The PDK used here is ASAP7 with modified .lib files: the timing, capacitance and power values were changed, while the .lef, .gds and wire RC files are unchanged. All results below are for the modified .lib, and differ from what the original PDK gives.

[src/rtl/pipelined_barrel_shifter.sv]
// -----------------------------------------------------------------------------
// pipelined_barrel_shifter
//
// Multi-mode barrel shifter: SLL, SRL, SRA and ROR. There is one register stage
// per shift level. Stage k shifts by 2^k when amount bit k is set, LSB first.
// Both sides use a valid/ready handshake, and bubbles collapse. An opaque tag
// travels with each operation so the issuer can match results to requests.
//
// Timing: an operation accepted at rising edge N is loaded into stage 0 at that
// edge. It sits in the last stage, with out_valid high, ready to transfer at
// edge N+SHW. The pipe holds SHW operations in flight.
//
// Optional feature macro: SHIFTER_FLAGS_EN. When it is defined, the block adds
// two result flags:
//   out_zero  - the result is all zeros
//   out_carry - the last bit shifted out (0 when the amount is 0)
// -----------------------------------------------------------------------------
module pipelined_barrel_shifter #(
    parameter  int WIDTH = 32,            // power of 2, minimum 4
    parameter  int TAG_W = 4,             // minimum 1
    localparam int SHW   = $clog2(WIDTH)  // derived shift-amount width
) (
    input  logic             clock,
    input  logic             reset_n,
    input  logic             in_valid,
    output logic             in_ready,
    input  logic [WIDTH-1:0] in_data,
    input  logic [SHW-1:0]   in_amt,
    input  logic [1:0]       in_op,
    input  logic [TAG_W-1:0] in_tag,
    output logic             out_valid,
    input  logic             out_ready,
    output logic [WIDTH-1:0] out_data,
    output logic [TAG_W-1:0] out_tag,
`ifdef SHIFTER_FLAGS_EN
    output logic             out_zero,
    output logic             out_carry,
`endif
    output logic             busy
);

    // Operation encoding used on in_op.
    typedef enum logic [1:0] {
        OP_SLL = 2'b00,
        OP_SRL = 2'b01,
        OP_SRA = 2'b10,
        OP_ROR = 2'b11
    } shift_op_e;

    // Payload held by each stage. The full amount rides along; stage k only
    // looks at bit k of it.
    typedef struct packed {
        logic [WIDTH-1:0] data;
        logic [SHW-1:0]   amt;
        shift_op_e        op;
        logic [TAG_W-1:0] tag;
`ifdef SHIFTER_FLAGS_EN
        logic             carry;
`endif
    } stage_t;

    // One shift level of s bit positions. Callers only pass s in 1..WIDTH/2.
    // SRA fills from the MSB of this level's input, so the sign carries
    // through every level.
    function automatic logic [WIDTH-1:0] shift_level(
        input logic [WIDTH-1:0] d,
        input shift_op_e        op,
        input int               s
    );
        logic [WIDTH-1:0] r;
        case (op)
            OP_SLL:  r = d << s;
            OP_SRL:  r = d >> s;
            OP_SRA:  r = $signed(d) >>> s;
            OP_ROR:  r = (d >> s) | (d << (WIDTH - s));
            default: r = d;
        endcase
        return r;
    endfunction

    stage_t           stage_q [SHW];
    stage_t           stage_d [SHW];
    logic [SHW-1:0]   vld_q;
    logic [SHW-1:0]   vld_d;

    stage_t           src     [SHW];   // what each stage would load this cycle
    logic [SHW-1:0]   src_vld;
    logic [SHW-1:0]   rdy;             // ready_k: stage k may load this cycle

`ifdef SHIFTER_FLAGS_EN
    logic [SHW-1:0]   sll_idx;
    logic [SHW-1:0]   srx_idx;
    logic             zero_q;
    logic             zero_d;
`endif

    // Stage k is ready when it is empty or the stage after it can take its
    // contents. That reduces to: out_ready is high, or some stage at k or
    // later is empty. The flat form avoids a combinational self-reference.
    always_comb begin
        for (int k = 0; k < SHW; k++) begin
            rdy[k] = out_ready ||
                     ((vld_q | SHW'((1 << k) - 1)) != {SHW{1'b1}});
        end
    end

    // Sources for each stage: stage 0 takes the request port, and every later
    // stage takes the register before it.
    always_comb begin
        src[0].data = in_data;
        src[0].amt  = in_amt;
        src[0].op   = shift_op_e'(in_op);
        src[0].tag  = in_tag;
        src_vld[0]  = in_valid;
`ifdef SHIFTER_FLAGS_EN
        // WIDTH is 2^SHW, so 0 - amt in SHW bits equals WIDTH - amt.
        sll_idx = '0 - in_amt;
        srx_idx = in_amt - SHW'(1);
        // For ROR the last bit out lands in out_data[WIDTH-1]. That bit is
        // in_data[amt-1], the same bit used for the right shifts.
        if (in_amt == '0) begin
            src[0].carry = 1'b0;
        end else if (shift_op_e'(in_op) == OP_SLL) begin
            src[0].carry = in_data[sll_idx];
        end else begin
            src[0].carry = in_data[srx_idx];
        end
`endif
        for (int k = 1; k < SHW; k++) begin
            src[k]     = stage_q[k-1];
            src_vld[k] = vld_q[k-1];
        end
    end

    // Next state per stage. Load the shifted source when ready; otherwise
    // hold, which keeps out_* stable under backpressure.
    always_comb begin
        for (int k = 0; k < SHW; k++) begin
            // NOTE: every always_comb output gets a default first, so no path
            // leaves it unassigned and no latch is inferred.
            stage_d[k] = stage_q[k];
            vld_d[k]   = vld_q[k];
            if (rdy[k]) begin
                vld_d[k]   = src_vld[k];
                stage_d[k] = src[k];
                if (src[k].amt[k]) begin
                    stage_d[k].data = shift_level(src[k].data, src[k].op, 1 << k);
                end
            end
        end
    end

    // Stage registers. An asynchronous reset empties the pipe and drops
    // anything in flight.
    always_ff @(posedge clock or negedge reset_n) begin
        if (!reset_n) begin
            vld_q <= '0;
            // NOTE: the payload is reset as well, not only the valid bits,
            // because out_data and out_tag must read 0 while in reset.
            for (int k = 0; k < SHW; k++) begin
                stage_q[k] <= '0;
            end
        end else begin
            // NOTE: sequential state uses non-blocking assignments only, so
            // each stage samples the value its neighbour held before the edge.
            vld_q <= vld_d;
            for (int k = 0; k < SHW; k++) begin
                stage_q[k] <= stage_d[k];
            end
        end
    end

`ifdef SHIFTER_FLAGS_EN
    // Zero flag for the final stage. It is computed from the value the last
    // stage is about to load and follows that stage's load and hold.
    always_comb begin
        zero_d = zero_q;
        if (rdy[SHW-1]) begin
            zero_d = (stage_d[SHW-1].data == '0);
        end
    end

    // Zero-flag register, cleared by reset like the rest of the output.
    always_ff @(posedge clock or negedge reset_n) begin
        if (!reset_n) begin
            zero_q <= 1'b0;
        end else begin
            zero_q <= zero_d;
        end
    end

    assign out_zero  = zero_q;
    assign out_carry = stage_q[SHW-1].carry;
`else
    // Default build: the flag ports and their logic are absent.
`endif

    assign in_ready  = rdy[0];
    assign out_valid = vld_q[SHW-1];
    assign out_data  = stage_q[SHW-1].data;
    assign out_tag   = stage_q[SHW-1].tag;
    assign busy      = |vld_q;

endmodule

[config.mk]
export PLATFORM = asap7
export DESIGN_NAME = pipelined_barrel_shifter
export DESIGN_NICKNAME = d
export VERILOG_FILES = /design/src/rtl/pipelined_barrel_shifter.sv
export SDC_FILE = /design/constraint.sdc
export NUM_CORES = 1
export LEC_CHECK = 0
export BUFFER_PORTS_ARGS = -buffer_cell BUFx4_ASAP7_75t_R
export CAP_MARGIN = 10
export CORE_UTILIZATION = 40
export CORNER = TC
export CTS_CLUSTER_DIAMETER = 40
export DETAILED_ROUTE_END_ITERATION = 7
export PLACE_DENSITY = 0.67
export SLEW_MARGIN = 20
export SYNTH_ARGS = -nofsm -noshare
export SYNTH_HDL_FRONTEND = slang
export SYNTH_SLANG_ARGS = --single-unit
export TC_NLDM_LIB_FILES = /design/modified/asap7sc7p5t_AO_RVT_TT_nldm_211120.lib /design/modified/asap7sc7p5t_INVBUF_RVT_TT_nldm_220122.lib /design/modified/asap7sc7p5t_OA_RVT_TT_nldm_211120.lib /design/modified/asap7sc7p5t_SIMPLE_RVT_TT_nldm_211120.lib /design/modified/asap7sc7p5t_SEQ_RVT_TT_nldm_220123.lib
[constraint.sdc]
# times in ps, capacitances in fF
create_clock -name clock -period 270 [get_ports clock]
set_input_delay 13.5 -clock clock [delete_from_list [all_inputs] [get_ports clock]]
set_output_delay 13.5 -clock clock [all_outputs]
set_load 2 [all_outputs]
[asap7_excerpts/config.mk]
# Excerpt of asap7/config.mk
# The design's config.mk overrides what is set with ?=.
export DONT_USE_CELLS          = *x1p*_ASAP7* *xp*_ASAP7*
export DONT_USE_CELLS          += SDF* ICG*
export MIN_ROUTING_LAYER       ?= M2
export MIN_CLK_ROUTING_LAYER   ?= M4
export MAX_ROUTING_LAYER       ?= M7
[asap7_excerpts/tech.lef]
# Excerpt of asap7/lef/asap7_tech_1x_201209.lef
LAYER M2
  TYPE ROUTING ;
  DIRECTION HORIZONTAL ;
  WIDTH 0.018 ;
  PITCH 0.045 0.036 ;
END M2
LAYER M3
  TYPE ROUTING ;
  DIRECTION VERTICAL ;
  PITCH 0.036 ;
  WIDTH 0.018 ;
END M3
LAYER M4
  TYPE ROUTING ;
  DIRECTION HORIZONTAL ;
  PITCH 0.048 ;
  WIDTH 0.024 ;
END M4
LAYER M5
  TYPE ROUTING ;
  DIRECTION VERTICAL ;
  PITCH 0.048 ;
  WIDTH 0.024 ;
END M5
LAYER M6
  TYPE ROUTING ;
  DIRECTION HORIZONTAL ;
  PITCH 0.064 ;
  WIDTH 0.032 ;
END M6
LAYER M7
  TYPE ROUTING ;
  DIRECTION VERTICAL ;
  PITCH 0.064 ;
  WIDTH 0.032 ;
  TYPE ROUTING ;
  DIRECTION VERTICAL ;
END M7
# Excerpt of asap7/lef/asap7sc7p5t_28_R_1x_220121a.lef
SITE asap7sc7p5t
  CLASS CORE ;
  SIZE 0.054 BY 0.270 ;
END asap7sc7p5t
[asap7_excerpts/setRC.tcl]
# Excerpt of asap7/setRC.tcl
# kohm/um and fF/um, for estimates until the routed wires are extracted.
set_layer_rc -layer M2 -resistance 4.62311E-02 -capacitance 1.84542E-01
set_layer_rc -layer M3 -resistance 3.63251E-02 -capacitance 1.53955E-01
set_layer_rc -layer M4 -resistance 2.03083E-02 -capacitance 1.89434E-01
set_layer_rc -layer M5 -resistance 1.93005E-02 -capacitance 1.71593E-01
set_layer_rc -layer M6 -resistance 1.18619E-02 -capacitance 1.76146E-01
set_layer_rc -layer M7 -resistance 1.25311E-02 -capacitance 1.47030E-01
set_wire_rc -signal -resistance 3.23151E-02 -capacitance 1.73323E-01
set_wire_rc -clock -resistance 5.13971E-02 -capacitance 1.44549E-01
[asap7_excerpts/modified/cells.lib]
/* Modified .lib (not the original ASAP7 values) */
/* An excerpt, not the whole library; the values are the modified ones that the flow read. It holds,
   for a selection of cell families, the type with the most total area after synthesis of the first
   run. It also covers part of the worst setup path after synthesis of the first run. Some of that
   path's arcs have their delay table, with only the index points near the path's slews and loads.
   Where several tables fit an arc's edges, the slowest sets its delay; tables that set no delay on
   this path are left out. Further tables are examples, with their first few index points only.
   Units and nominal conditions, the same in each file, are given once. Everything else is left out.
   */
/* /design/modified/asap7sc7p5t_AO_RVT_TT_nldm_211120.lib (modified) */
library (asap7sc7p5t_AO_RVT_TT_nldm_211120) {
  delay_model : table_lookup;
  capacitive_load_unit (1,ff);
  leakage_power_unit : "1pW";
  time_unit : "1ps";
  voltage_unit : "1V";
  nom_voltage : 0.7;
  lu_table_template (delay_template_7x7_x1) {
    variable_1 : input_net_transition;
    variable_2 : total_output_net_capacitance;
  }
  power_lut_template (power_template_7x7_x1) {
    variable_1 : input_transition_time;
    variable_2 : total_output_net_capacitance;
  }
  cell (AOI21x1_ASAP7_75t_R) {
    area : 0.11664;
    leakage_power () {
      value : 167.586;
    }
    pin (Y) {
      direction : output;
      function : "(!A1 * !B) + (!A2 * !B)";
      timing () {
        related_pin : "A1";
        timing_sense : negative_unate;
        timing_type : combinational;
        cell_rise (delay_template_7x7_x1) {
          index_1 ("5, 10");
          index_2 ("0.36, 0.72");
          values ( \
            "5.59231, 6.63815", \
            "6.44592, 7.48184" \
          );
        }
      }
      internal_power () {
        related_pin : "B";
        when : "(!A1 * !A2)";
        rise_power (power_template_7x7_x1) {
          index_1 ("5, 10, 20");
          index_2 ("0.36, 0.72");
          values ( \
            "0.248584, 0.252452", \
            "0.242954, 0.247765", \
            "0.242697, 0.242637" \
          );
        }
      }
    }
    pin (A1) {
      direction : input;
      capacitance : 1.16815;
    }
    pin (A2) {
      direction : input;
      capacitance : 1.01145;
    }
    pin (B) {
      direction : input;
      capacitance : 1.19109;
    }
  }
}
/* /design/modified/asap7sc7p5t_INVBUF_RVT_TT_nldm_220122.lib (modified) */
library (asap7sc7p5t_INVBUF_RVT_TT_nldm_211120) {
  lu_table_template (delay_template_7x7_x1) {
    variable_1 : input_net_transition;
    variable_2 : total_output_net_capacitance;
  }
  cell (BUFx12f_ASAP7_75t_R) {
    area : 0.26244;
    pin (Y) {
      direction : output;
      function : "A";
      timing () {
        related_pin : "A";
        timing_sense : positive_unate;
        timing_type : combinational;
        cell_fall (delay_template_7x7_x1) {
          index_1 ("10, 20");
          index_2 ("5.76, 11.52, 23.04");
          values ( \
            "11.5977, 13.1125, 15.645", \
            "13.8384, 15.3476, 17.8626" \
          );
        }
      }
    }
    pin (A) {
      direction : input;
      capacitance : 1.73373;
    }
  }
  cell (BUFx2_ASAP7_75t_R) {
    area : 0.0729;
    leakage_power () {
      value : 210.096;
    }
    pin (Y) {
      direction : output;
      function : "A";
    }
    pin (A) {
      direction : input;
      capacitance : 0.395366;
    }
  }
  cell (INVx1_ASAP7_75t_R) {
    area : 0.04374;
    leakage_power () {
      value : 66.5064;
    }
    pin (Y) {
      direction : output;
      function : "!A";
    }
    pin (A) {
      direction : input;
      capacitance : 0.595131;
    }
  }
  cell (INVx2_ASAP7_75t_R) {
    area : 0.05832;
    pin (Y) {
      direction : output;
      function : "!A";
      timing () {
        related_pin : "A";
        timing_sense : negative_unate;
        timing_type : combinational;
        cell_fall (delay_template_7x7_x1) {
          index_1 ("10, 20, 40");
          index_2 ("1.44, 2.88");
          values ( \
            "4.53203, 6.10041", \
            "5.94896, 8.04599", \
            "7.81188, 10.7103" \
          );
        }
      }
    }
    pin (A) {
      direction : input;
      capacitance : 1.1451;
    }
  }
}
/* /design/modified/asap7sc7p5t_OA_RVT_TT_nldm_211120.lib (modified) */
library (asap7sc7p5t_OA_RVT_TT_nldm_211120) {
  lu_table_template (delay_template_7x7_x1) {
    variable_1 : input_net_transition;
    variable_2 : total_output_net_capacitance;
  }
  power_lut_template (power_template_7x7_x1) {
    variable_1 : input_transition_time;
    variable_2 : total_output_net_capacitance;
  }
  cell (OA21x2_ASAP7_75t_R) {
    area : 0.10206;
    leakage_power () {
      value : 199.161;
    }
    pin (Y) {
      direction : output;
      function : "(A1 * B) + (A2 * B)";
      internal_power () {
        related_pin : "B";
        when : "(!A1 * A2)";
        rise_power (power_template_7x7_x1) {
          index_1 ("5, 10, 20");
          index_2 ("1.44, 2.88");
          values ( \
            "0.212824, 0.223108", \
            "0.208287, 0.218261", \
            "0.203159, 0.207777" \
          );
        }
      }
    }
    pin (A1) {
      direction : input;
      capacitance : 0.621246;
    }
    pin (A2) {
      direction : input;
      capacitance : 0.655078;
    }
    pin (B) {
      direction : input;
      capacitance : 0.641372;
    }
  }
  cell (OAI22x1_ASAP7_75t_R) {
    area : 0.1458;
    pin (Y) {
      direction : output;
      function : "(!A1 * !A2) + (!B1 * !B2)";
      timing () {
        related_pin : "A2";
        timing_sense : negative_unate;
        timing_type : combinational;
        when : "(!A1 * B1 * !B2)";
        cell_rise (delay_template_7x7_x1) {
          index_1 ("5, 10");
          index_2 ("0.72, 1.44");
          values ( \
            "6.03352, 7.80894", \
            "6.88583, 8.67129" \
          );
        }
      }
    }
    pin (A1) {
      direction : input;
      capacitance : 1.1987;
    }
    pin (A2) {
      direction : input;
      capacitance : 1.35318;
    }
    pin (B1) {
      direction : input;
      capacitance : 1.0962;
    }
    pin (B2) {
      direction : input;
      capacitance : 1.2564;
    }
  }
}
/* /design/modified/asap7sc7p5t_SIMPLE_RVT_TT_nldm_211120.lib (modified) */
library (asap7sc7p5t_SIMPLE_RVT_TT_nldm_211120) {
  lu_table_template (delay_template_7x7_x1) {
    variable_1 : input_net_transition;
    variable_2 : total_output_net_capacitance;
  }
  cell (AND3x1_ASAP7_75t_R) {
    area : 0.08748;
    leakage_power () {
      value : 126.958;
    }
    pin (Y) {
      direction : output;
      function : "(A * B * C)";
      timing () {
        related_pin : "A";
        timing_sense : positive_unate;
        timing_type : combinational;
        cell_rise (delay_template_7x7_x1) {
          index_1 ("5, 10, 20");
          index_2 ("0.72, 1.44");
          values ( \
            "21.9032, 25.6856", \
            "23.199, 27.0287", \
            "26.0651, 29.7847" \
          );
        }
      }
    }
    pin (A) {
      direction : input;
      capacitance : 0.501292;
    }
    pin (B) {
      direction : input;
      capacitance : 0.470063;
    }
    pin (C) {
      direction : input;
      capacitance : 0.469446;
    }
  }
  cell (NAND2x1_ASAP7_75t_R) {
    area : 0.08748;
    leakage_power () {
      value : 124.993;
    }
    pin (Y) {
      direction : output;
      function : "(!A) + (!B)";
      timing () {
        related_pin : "A";
        timing_sense : negative_unate;
        timing_type : combinational;
        cell_rise (delay_template_7x7_x1) {
          index_1 ("5, 10, 20");
          index_2 ("0.72, 1.44, 2.88");
          values ( \
            "6.95266, 8.93867, 12.8123", \
            "8.10197, 10.1532, 14.0139", \
            "10.553, 12.5655, 16.474" \
          );
        }
      }
    }
    pin (A) {
      direction : input;
      capacitance : 0.732735;
    }
    pin (B) {
      direction : input;
      capacitance : 0.732845;
    }
  }
  cell (NOR2x1_ASAP7_75t_R) {
    area : 0.08748;
    leakage_power () {
      value : 125.556;
    }
    pin (Y) {
      direction : output;
      function : "(!A * !B)";
    }
    pin (A) {
      direction : input;
      capacitance : 0.941278;
    }
    pin (B) {
      direction : input;
      capacitance : 0.956149;
    }
  }
  cell (NOR2x2_ASAP7_75t_R) {
    area : 0.1458;
    pin (Y) {
      direction : output;
      function : "(!A * !B)";
      timing () {
        related_pin : "B";
        timing_sense : negative_unate;
        timing_type : combinational;
        cell_rise (delay_template_7x7_x1) {
          index_1 ("10, 20");
          index_2 ("1.44, 2.88, 5.76");
          values ( \
            "7.51713, 9.78378, 14.1737", \
            "9.44543, 12.1676, 16.5587" \
          );
        }
      }
    }
    pin (A) {
      direction : input;
      capacitance : 1.81494;
    }
    pin (B) {
      direction : input;
      capacitance : 1.92778;
    }
  }
  cell (OR2x2_ASAP7_75t_R) {
    area : 0.08748;
    leakage_power () {
      value : 139.673;
    }
    pin (Y) {
      direction : output;
      function : "(A) + (B)";
    }
    pin (A) {
      direction : input;
      capacitance : 0.511784;
    }
    pin (B) {
      direction : input;
      capacitance : 0.525972;
    }
  }
  cell (OR5x1_ASAP7_75t_R) {
    area : 0.11664;
    pin (Y) {
      direction : output;
      function : "(A) + (B) + (C) + (D) + (E)";
      timing () {
        related_pin : "C";
        timing_sense : positive_unate;
        timing_type : combinational;
        cell_fall (delay_template_7x7_x1) {
          index_1 ("20, 40");
          index_2 ("0.72, 1.44, 2.88");
          values ( \
            "52.6245, 57.7966, 66.0934", \
            "57.0255, 62.2252, 70.496" \
          );
        }
      }
    }
    pin (A) {
      direction : input;
      capacitance : 0.521828;
    }
    pin (B) {
      direction : input;
      capacitance : 0.474364;
    }
    pin (C) {
      direction : input;
      capacitance : 0.472686;
    }
    pin (D) {
      direction : input;
      capacitance : 0.473322;
    }
    pin (E) {
      direction : input;
      capacitance : 0.511003;
    }
  }
  cell (TIEHIx1_ASAP7_75t_R) {
    area : 0.04374;
    leakage_power () {
      value : 1.10481;
    }
    pin (H) {
      direction : output;
      function : "1";
    }
  }
  cell (XOR2x2_ASAP7_75t_R) {
    area : 0.16038;
    leakage_power () {
      value : 239.295;
    }
    pin (Y) {
      direction : output;
      function : "(A * !B) + (!A * B)";
      timing () {
        related_pin : "A";
        timing_sense : positive_unate;
        timing_type : combinational;
        when : "!B";
        cell_rise (delay_template_7x7_x1) {
          index_1 ("5, 10, 20");
          index_2 ("1.44, 2.88, 5.76");
          values ( \
            "22.3974, 26.1959, 32.7059", \
            "23.5703, 27.3662, 33.8761", \
            "25.7451, 29.5233, 36.0105" \
          );
        }
      }
    }
    pin (A) {
      direction : input;
      capacitance : 1.01292;
    }
    pin (B) {
      direction : input;
      capacitance : 1.06923;
    }
  }
}
/* /design/modified/asap7sc7p5t_SEQ_RVT_TT_nldm_220123.lib (modified) */
library (asap7sc7p5t_SEQ_RVT_TT_nldm_220123) {
  lu_table_template (delay_template_7x7) {
    variable_1 : input_net_transition;
    variable_2 : total_output_net_capacitance;
  }
  power_lut_template (passive_power_template_7x1) {
    variable_1 : input_transition_time;
  }
  cell (DFFASRHQNx1_ASAP7_75t_R) {
    area : 0.37908;
    leakage_power () {
      value : 302.983;
    }
    pin (QN) {
      direction : output;
      function : "IQN";
      timing () {
        related_pin : "CLK";
        timing_sense : non_unate;
        timing_type : rising_edge;
        cell_fall (delay_template_7x7) {
          index_1 ("5, 10");
          index_2 ("2.88, 5.76");
          values ( \
            "51.7564, 62.0969", \
            "53.088, 63.4284" \
          );
        }
      }
    }
    pin (CLK) {
      direction : input;
      capacitance : 0.499931;
      internal_power () {
        when : "(!D * !RESETN * !SETN * !QN)";
        rise_power (passive_power_template_7x1) {
          index_1 ("5, 10, 20");
          values ( \
            "0.317747, 0.314289, 0.308481" \
          );
        }
      }
    }
    pin (D) {
      direction : input;
      capacitance : 0.606613;
    }
    pin (RESETN) {
      direction : input;
      capacitance : 0.798973;
    }
    pin (SETN) {
      direction : input;
      capacitance : 1.16581;
    }
    ff (IQN,IQNN) {
      clear : "!SETN";
      clocked_on : "CLK";
      next_state : "!D";
      preset : "!RESETN";
    }
  }
}
Results with the modified .lib:
Yosys cells after proc, flatten, opt, wreduce, memory -nomap -nowiden
Index checks and enable logic that the tools add are counted.

Bits in registers: 213. Bits of input ports: 47. Output and inout port bits: 39. Word-level logic and storage cells: 69.

Equal/unequal tests: 19. Multiplexer cells: 10. Bitwise gates (word level): 6. Reductions and logical operators: 11.

Operators with widths (number): 32-bit one-hot mux with 4 select lines (5); 32-bit two-way mux (5); 16-bit by 32-bit bitwise OR with 32-bit output (1); 24-bit by 32-bit bitwise OR with 32-bit output (1); 28-bit by 32-bit bitwise OR with 32-bit output (1); 30-bit by 32-bit bitwise OR with 32-bit output (1); 31-bit by 32-bit bitwise OR with 32-bit output (1); 2-bit == test, second input constant (10); 2-bit by 1-bit == test with 1-bit output, second input constant (5); 2-bit zero test (5); 1-bit logical OR (5); 5-bit inequality test, second input constant (1); 5-bit OR reduction (1); 4-bit inequality test, second input constant (1); 3-bit inequality test, second input constant (1); 2-bit inequality test, second input constant (1); 1-bit NOT (1).

Longest topological paths before layout
Gate-level depths: netlist of the first run.

Depth after elaboration: 3. Depth in mapped cells: 8. Mapped depth without buffers: 5.

Least setup slack after synthesis of the first run
Ideal clock, no wire load.

Path type: reg2reg. From: register vld_q[2]. To: register stage_q, in the netlist src[144]. Setup time: 15.6 ps. Arrival time: 169.6 ps. Data required time: 254.4 ps. Slack: 84.8 ps. Stages on the path, launching flop included: 8. Buffers on the path: 3. Period minus slack after synthesis: 185.2 ps. Cells stage by stage: DFFASRHQNx1 > OR5x1 > BUFx3 > NOR2x2 > INVx2 > BUFx6f > BUFx12f > OAI22x1.

Word-level cells in the longest chain between the ends: 2.

RTL lines: from (decl) (line 83) `logic [SHW-1:0] vld_q;`; from (signal assigned) (line 166) `vld_q <= vld_d;`; 5-bit inequality test (line 103) `((vld_q | SHW'((1 << k) - 1)) != {SHW{1'b1}});`; 1-bit logical OR (line 102) `rdy[k] = out_ready ||`; to (signal, indexed assignment) (line 168) `stage_q[k] <= stage_d[k];`; to (decl) (line 81) `stage_t stage_q [SHW];`.

No other way between the ends. A chain may end at the register's enable or synchronous reset.

Worst setup path in the final report of the first run
From: register vld_q[3]. To: output port in_ready.

Word-level cells in the longest chain between the ends: 2.

RTL lines: 5-bit inequality test (line 103); 1-bit logical OR (line 102); to (decl) (line 26) `output logic in_ready,`.

No other way between the ends.

Use of the excerpt's cells after synthesis of the first run
Cells by type: DFFASRHQNx1 (number 203, area of all instances 76.953 µm²); OA21x2 (number 202, area of all instances 20.616 µm²); AOI21x1 (number 116, area of all instances 13.530 µm²); OAI22x1 (number 59, area of all instances 8.602 µm²); BUFx2 (number 97, area of all instances 7.071 µm²); AND3x1 (number 70, area of all instances 6.124 µm²); NAND2x1 (number 48, area of all instances 4.199 µm²); INVx1 (number 78, area of all instances 3.412 µm²); OR2x2 (number 17, area of all instances 1.487 µm²); NOR2x1 (number 12, area of all instances 1.050 µm²); BUFx12f (number 2, area of all instances 0.525 µm²); XOR2x2 (number 1, area of all instances 0.160 µm²); NOR2x2 (number 1, area of all instances 0.146 µm²); OR5x1 (number 1, area of all instances 0.117 µm²); INVx2 (number 1, area of all instances 0.058 µm²); TIEHIx1 (number 1, area of all instances 0.044 µm²); other types (14) (number 267, area of all instances 26.769 µm²); all cells (number 1176, area of all instances 170.863 µm²).

Slew, load and delay along the worst setup path after synthesis of the first run
Ideal clock, no wire load.

Path type: reg2reg. Clock arrival at the launching flip-flop: 0.0 ps.

Arcs: DFFASRHQNx1 (arc CLK -> QN, transitions rise -> fall, input transition 0.0 ps, load capacitance 3.06 fF, cell delay 51.1 ps, arrival at the output 51.1 ps); OR5x1 (arc C -> Y, transitions fall -> fall, input transition 30.3 ps, load capacitance 0.47 fF, cell delay 53.1 ps, arrival at the output 104.1 ps); BUFx3 (arc A -> Y, transitions fall -> fall, input transition 16.3 ps, load capacitance 4.94 fF, cell delay 16.4 ps, arrival at the output 120.5 ps); NOR2x2 (arc B -> Y, transitions fall -> rise, input transition 10.1 ps, load capacitance 2.03 fF, cell delay 8.5 ps, arrival at the output 129.0 ps); INVx2 (arc A -> Y, transitions rise -> fall, input transition 12.7 ps, load capacitance 2.78 fF, cell delay 6.5 ps, arrival at the output 135.4 ps); BUFx6f (arc A -> Y, transitions fall -> fall, input transition 7.4 ps, load capacitance 10.38 fF, cell delay 14.1 ps, arrival at the output 149.5 ps); BUFx12f (arc A -> Y, transitions fall -> fall, input transition 10.5 ps, load capacitance 13.51 fF, cell delay 13.7 ps, arrival at the output 163.2 ps); OAI22x1 (arc A2 -> Y, transitions fall -> rise, input transition 8.6 ps, load capacitance 0.61 fF, cell delay 6.4 ps, arrival at the output 169.6 ps).

Arrival time: 169.6 ps. Data required time: 254.4 ps. Slack: 84.8 ps.

Results with the modified .lib:
==> results of run 1 <==
## sequential cells by signal (all words and copies together), names as in the netlist
| signal | flops |
|---|---|
| vld_q | 5 |
| src | 162 |
| out_data | 32 |
| out_tag | 4 |
## worst max-delay path, cell delays in order, from the launching register on
cell,delay [ps]
DFFASRHQNx1_ASAP7_75t_R,58
OR5x1_ASAP7_75t_R,67
NOR2x2_ASAP7_75t_R,14
INVx3_ASAP7_75t_R,20
BUFx4_ASAP7_75t_R,25
## worst paths after layout
| kind | start | end | slack, ps | cells after the start |
|---|---|---|---|---|
| setup / recovery | vld_q[3] | in_ready | 14 | 4 |
| hold / removal | in_data[31] | src[170] | 6 | 6 |
| max in group asynchronous | reset_n | src[120] | 213 | 6 |
| setup reg to reg | vld_q[3] | src[136] | 25 | 6 |
| min in group asynchronous | reset_n | out_data[9] | 8 | 6 |
| hold reg to reg | out_data[16] | out_data[16] | 41 | 1 |
## area by class of cell
class / instances / area (sq um) / area share [%]
Clock buffer: 58 / 8.97 / 4.34
Clock inverter: 2 / 0.160 / 0.0777
Inverter: 79 / 3.48 / 1.69
Multi-Input combinational cell: 778 / 81.1 / 39.2
Sequential cell: 203 / 77.0 / 37.3
Tap cell: 152 / 4.43 / 2.15
Tie cell: 203 / 8.88 / 4.30
Timing Repair Buffer: 262 / 22.6 / 10.9
## metrics by stage
| stage | utilization, % | setup slack (ps) | cell area [sq um] |
|---|---|---|---|
| global placement | 44.3 | 44.4 | 188 |
| global route | 48.8 | 3.07 | 207 |
| floorplan | - | 84.8 | 180 |
| detailed placement | 44.3 | 42.6 | 188 |
| CTS | 48.8 | 10.2 | 206 |
| finish | 48.8 | 14.4 | 207 |
## kinds of logic after synthesis
kind of cell / after synthesis / share of synthesized area [%]
and+or+nand+nor: 196 / 10.2
buffers and inverters: 194 / 7.50
other: 1 / 0.0256
AOI/OAI and AO/OA: 581 / 37.2
DFF: 203 / 45.0
xor gates and xnor gates: 1 / 0.0939
## power groups by stage
stage | clock network [mW] | registers [mW] | logic [mW]
after floorplan | 0 | 1.82 | 1.43
after global placement | 0 | 1.91 | 1.61
after detailed placement | 0 | 1.92 | 1.62
after CTS | 0.778 | 1.90 | 1.66
after global routing | 0.815 | 1.93 | 1.73
final | 0.770 | 1.90 | 1.65
## repair_timing
item / CTS / global route
hold buffers: 132 / 2
endpoints found under the setup margin: 1 / 0
resized for setup: 1 / 0
endpoints found under the hold margin: 93 / 6
## metal layers
layer,track usage [%],vias to the layer above
M7,0,-
M6,0,0
M5,1.87,0
M4,2.46,73
M3,17.2,574
M2,20.1,7046
M1,-,4760
## cell usage in the layout, fill, tap and decap left out, types with 24 or more instances in the layout
cell / n
AND2x2_ASAP7_75t_R: 24
AND3x1_ASAP7_75t_R: 70
AO21x1_ASAP7_75t_R: 136
AOI21x1_ASAP7_75t_R: 116
BUFx2_ASAP7_75t_R: 134
BUFx3_ASAP7_75t_R: 36
BUFx4_ASAP7_75t_R: 90
BUFx8_ASAP7_75t_R: 30
DFFASRHQNx1_ASAP7_75t_R: 203
INVx1_ASAP7_75t_R: 78
NAND2x1_ASAP7_75t_R: 48
OA211x2_ASAP7_75t_R: 47
OA21x2_ASAP7_75t_R: 202
OAI22x1_ASAP7_75t_R: 59
TIEHIx1_ASAP7_75t_R: 203
==> summary.md, run 1 <==
| Metric | Value |
|---|---|
| Number of DRC markers in iteration 0 | `295` |
| Post-synthesis instance total | `1176` |
| Power density relative to cell area | `20900 nW/um^2` |
| Width of the die | `22.7 microns` |
| Post-route antenna net violation count | `0` |
| Crit Path Class | `reg -> out` |
| Via-to-Cell Ratio | `7.17` |
| Worst hold path type | `in -> reg` |
| Number of placement rows | `76` |
| Number of antenna diodes | `0` |
| Detailed-routing wirelength on M2 | `1.41 mm` |
| Total routing resource utilization after global routing | `8.50%` |
| Global-route wire length before repair | `5.80 mm` |
| Number of global-route vias before repair | `11100` |
| Clock root cell | `BUFx4_ASAP7_75t_R` |
| Netlist cell types | `30` |
| Worst slew margin | `57.0%` |
| Most frequently used flop master after synthesis | `DFFASRHQNx1_ASAP7_75t_R` |
| Critical path launch point type | `register` |
| Post-CTS Setup Inserts | `0` |
| Fin crit period | `256 ps` |
| Synth top cells by count | `DFFASRHQNx1_ASAP7_75t_R, OA21x2_ASAP7_75t_R, AO21x1_ASAP7_75t_R` |
| PortBufs | `85` |
| Placed Cells incl. Taps | `1543` |
| Signed area change from the synthesized netlist to the final layout | `20.9%` |
| Sequential area share after synthesis | `45.0%` |
| Share of post-route cells with drive strength above 1 | `40.0%` |
| Total global routing overflow | `0` |
| Weighted congestion at the end of routability-driven global placement | `0.544` |
| Number of violations of the max-capacitance limit | `0` |
| Final clock period utilization by the worst path | `94.7%` |
| Top layer used by detailed routing | `M5` |
| Net switching power | `1.47 mW` |
| Avg Synthesized Cell Area | `0.145 sq um` |
| Fillers | `2161` |
| Total Negative Setup Slacks | `0 ps` |
| Cell taking the most area after synthesis | `DFFASRHQNx1_ASAP7_75t_R` |
| TritonCTS clock tree | `built` |
| Worst Skew | `3.94 ps` |
| Number of endpoints failing setup at the final stage | `0` |
| Die Outline Area | `514 sq um` |
| Sw frac | `33.9%` |
| Worst-case clock buffer depth | `3` |
| Fraction of post-synthesis cell area in the top cell type by area | `45.0%` |
| Total number of yosys warnings | `1` |
| Endpoint class of the critical path | `primary output` |
| Initial cell density of the core | `40.4%` |
| Routed wire length per instance | `2.07 microns` |
| Internal | `2.86 mW` |
| Leak pwr | `176 nW` |
| Count of state elements after synthesis | `203` |
| Count of pins on the block boundary | `86` |
| Total core area | `423 sq um` |
| Worst slew pin tran | `138 ps` |
| Max Freq | `3.91 GHz` |
| WL M3 | `1.83 mm` |
| Final max-slew violation count | `0` |
| Die Y | `22.7 microns` |
| TritonCTS Buffers | `34` |
| Post-Route Hold Slack | `6.01 ps` |
| Fraction of registers with async set/reset | `100%` |
| Worst-skew pair later-pin latency | `57 ps` |
| Largest cells by area after synthesis | `DFFASRHQNx1_ASAP7_75t_R, OA21x2_ASAP7_75t_R, AOI21x1_ASAP7_75t_R, AO21x1_ASAP7_75t_R, OAI22x1_ASAP7_75t_R` |
| DR vias | `12500` |
| Post-route DRC | `0` |
| Total count of hold-check failures in the final report | `0` |
| Fraction of power consumed by sequential logic | `44.0%` |
| Final standard cell count with taps included and fillers excluded | `1737` |
| Post-layout nets | `1608` |
| Endpoint required time on the critical path | `257 ps` |
| Post-layout total power | `4.33 mW` |
| Detailed Place HPWL | `2.57 mm` |
| Number of iterations in the first detailed-routing pass | `4` |
| Clock transition at the register clock pins on the worst setup and hold paths after CTS | `8 ps` |
| Leading cell type by number of instances after synthesis | `DFFASRHQNx1_ASAP7_75t_R` |
| Cell area after synthesis | `171 sq um` |
| Crit-path max FO | `24` |
| Largest net degree at the start of global routing | `60` |
| Power share of the clock group | `17.8%` |
| Final WL | `3.60 mm` |
| Arrival time of data at the critical path endpoint | `242 ps` |
| Outcome | `finished clean` |
| Power share of the combinational group | `38.2%` |
| M4 wire length | `268 microns` |
| Peak VDD IR | `0.00748 V` |
| RSZ-0062 raised after global routing | `false` |
| H-tree levels | `2` |
| CTS Sinks | `203` |
No activity file was read; power rests on OpenSTA's default activity.
==> run 2, diff against run 1 <==
CORE_UTILIZATION = 25   (was 40)
PLACE_DENSITY = 0.5   (was 0.67)
Results with the modified .lib:
==> summary.md, run 2 (synthesis gave the netlist of run 1 again) <==
| Metric | Value |
|---|---|
| Outcome | `finished clean` |
| Power density relative to cell area | `20400 nW/um^2 (-2.6%)` |
| Worst-case clock buffer depth | `3 (unchanged)` |
| Clock transition at the register clock pins on the worst setup and hold paths after CTS | `10 ps (about the same)` |
| Clock root cell | `BUFx8_ASAP7_75t_R` |
| Total routing resource utilization after global routing | `5.82% (-2.7 points)` |
| Detailed Place HPWL | `2.85 mm (+11%)` |
| Net switching power | `1.47 mW (+0.51%)` |
| Worst Skew | `4.33 ps (+0.394 ps)` |
| DR vias | `12300 (-1.5%)` |
| TritonCTS clock tree | `built` |
| Weighted congestion at the end of routability-driven global placement | `0.552 (+1.5%)` |
| Post-route DRC | `0 (unchanged)` |
| Number of global-route vias before repair | `11000 (-1.4%)` |
| Die Outline Area | `792 sq um (+54%)` |
| Initial cell density of the core | `25.3% (-15 points)` |
| Most frequent cells in the layout | `DFFASRHQNx1_ASAP7_75t_R, TIEHIx1_ASAP7_75t_R, OA21x2_ASAP7_75t_R` |
| Final max-slew violation count | `0 (unchanged)` |
| Total core area | `676 sq um (+60%)` |
| Arrival time of data at the critical path endpoint | `244 ps (+2 ps)` |
| Post-route antenna net violation count | `0 (unchanged)` |
| Crit-path max FO | `22 (-8.3%)` |
| Final WL | `3.88 mm (+8.0%)` |
| Power share of the clock group | `15.4% (-2.4 points)` |
| Total Negative Setup Slacks | `0 ps (unchanged)` |
| Post-Route Hold Slack | `2.09 ps (-3.92 ps)` |
| Global-route wire length before repair | `6.12 mm (+5.5%)` |
| Total global routing overflow | `0 (unchanged)` |
| Count of pins on the block boundary | `86 (unchanged)` |
| Fin crit period | `258 ps (+2.17 ps)` |
| Fraction of power consumed by sequential logic | `45.3% (+1.3 points)` |
| Fillers | `3172 (+47%)` |
| PortBufs | `85 (unchanged)` |
| Endpoint required time on the critical path | `257 ps (about the same)` |
| RSZ-0062 raised after global routing | `false` |
| Endpoint class of the critical path | `primary output` |
| Worst slew pin tran | `141 ps (+3.20 ps)` |
| Area of combinational cells with multiple inputs | `81.1 sq um (unchanged)` |
| Width of the die | `28.1 microns (+24%)` |
| Crit Path Class | `reg -> out` |
| CTS Sinks | `203 (unchanged)` |
| Share of post-route cells with drive strength above 1 | `38.4% (-1.6 points)` |
| Largest net degree at the start of global routing | `58 (-3.3%)` |
| Max Freq | `3.88 GHz (-0.84%)` |
| Number of violations of the max-capacitance limit | `0 (unchanged)` |
| Number of endpoints failing setup at the final stage | `0 (unchanged)` |
| Leak pwr | `172 nW (-2.8%)` |
| Power share of the combinational group | `39.4% (+1.2 points)` |
| Number of DRC markers in iteration 0 | `338 (+15%)` |
| Peak VDD IR | `0.00797 V (+6.5%)` |
| Worst hold path type | `in -> async` |
| Resized Gates After CTS | `0 (-1)` |
| Internal | `2.73 mW (-4.4%)` |
| Post-layout nets | `1581 (-1.7%)` |
| Final clock period utilization by the worst path | `95.5% (+0.80 points)` |
| FF+latch area | `77.0 sq um (unchanged)` |
| TritonCTS Buffers | `17 (-50%)` |
| Number of antenna diodes | `0 (unchanged)` |
| Number of iterations in the first detailed-routing pass | `4 (unchanged)` |
| Via-to-Cell Ratio | `6.87 (-4.1%)` |
| Critical path launch point type | `register` |
| H-tree levels | `1 (-1)` |
| Number of placement rows | `96 (+26%)` |
| Worst slew margin | `56.0% (-1.0 points)` |
| FF-to-FF setup slack | `31 ps (+6 ps)` |
| Routed wire length per instance | `2.18 microns (+5.1%)` |
| Die Y | `28.1 microns (+24%)` |
| Worst-skew pair later-pin latency | `50 ps (-7 ps)` |
| Total count of hold-check failures in the final report | `0 (unchanged)` |
| Sw frac | `35.0% (+1.1 points)` |
| Max reg flops | `162 (unchanged)` |
| Signed area change from the synthesized netlist to the final layout | `20.7%` |
==> run 2: stage by stage <==
stage / cell area, sq um / utilization, % / power [mW] / instances / worst slack, ps
after floorplan: 180 / - / 3.25 / 1378 / 84.8
after global placement: 190 / 28.2 / 3.54 / 1632 / 38.9
after detailed placement: 190 / 28.2 / 3.56 / 1632 / 37.8
after CTS: 206 / 30.5 / 4.24 / 1784 / 6.92
after global routing: 206 / 30.5 / 4.37 / 1784 / 1.21
final: 206 / 30.5 / 4.21 / 1784 / 12.3
==> run 2: worst paths after layout <==
check | startpoint | to | depth (start not counted)
max in group asynchronous | reset_n | src[113] | 4
setup reg to reg | vld_q[2] | src[134] | 5
hold reg to reg | out_data[30] | out_data[30] | 1
setup / recovery | vld_q[2] | in_ready | 4
hold / removal | reset_n | src[69] | 4
min in group clock | in_valid | vld_q[0] | 3
==> run 2: cell type report <==
| cell class | count | share of cell area (%) |
|---|---|---|
| Clock buffer | 22 | 2.76 |
| Clock inverter | 6 | 0.488 |
| Inverter | 79 | 1.68 |
| Multi-Input combinational cell | 778 | 39.3 |
| Sequential cell | 203 | 37.3 |
| Tap cell | 241 | 3.41 |
| Tie cell | 203 | 4.31 |
| Timing Repair Buffer | 252 | 10.7 |
==> run 2: what timing repair did <==
action,CTS,global route
setup endpoints to repair,0,1
setup buffers,0,0
hold buffers,124,0
hold endpoints to repair,76,0
==> run 2: critical path, cell delays in order, from the launching register on <==
cell and delay (ps):
DFFASRHQNx1_ASAP7_75t_R 55, OR5x1_ASAP7_75t_R 71, NOR2x2_ASAP7_75t_R 13, INVx2_ASAP7_75t_R 25, BUFx4_ASAP7_75t_R 27
==> run 2: routing by layer <==
metal	vias up	wire length, microns	share of wire (%)	GRT usage, %
M3	424	1850	48	11.3
M2	7096	1770	45	15.3
M4	49	204	5.3	1.17
M5	0	64	1.6	0.743
M7	-	0	0	0
M6	0	0	0	0
M1	4691	-	-	-
==> run 2: power groups by stage <==
| stage | Sequential (mW) | Clock (mW) | Combinational [mW] |
|---|---|---|---|
| after floorplan | 1.82 | 0 | 1.43 |
| after global placement | 1.92 | 0 | 1.62 |
| after detailed placement | 1.93 | 0 | 1.64 |
| after CTS | 1.91 | 0.661 | 1.67 |
| after global routing | 1.94 | 0.690 | 1.74 |
| final | 1.90 | 0.647 | 1.66 |
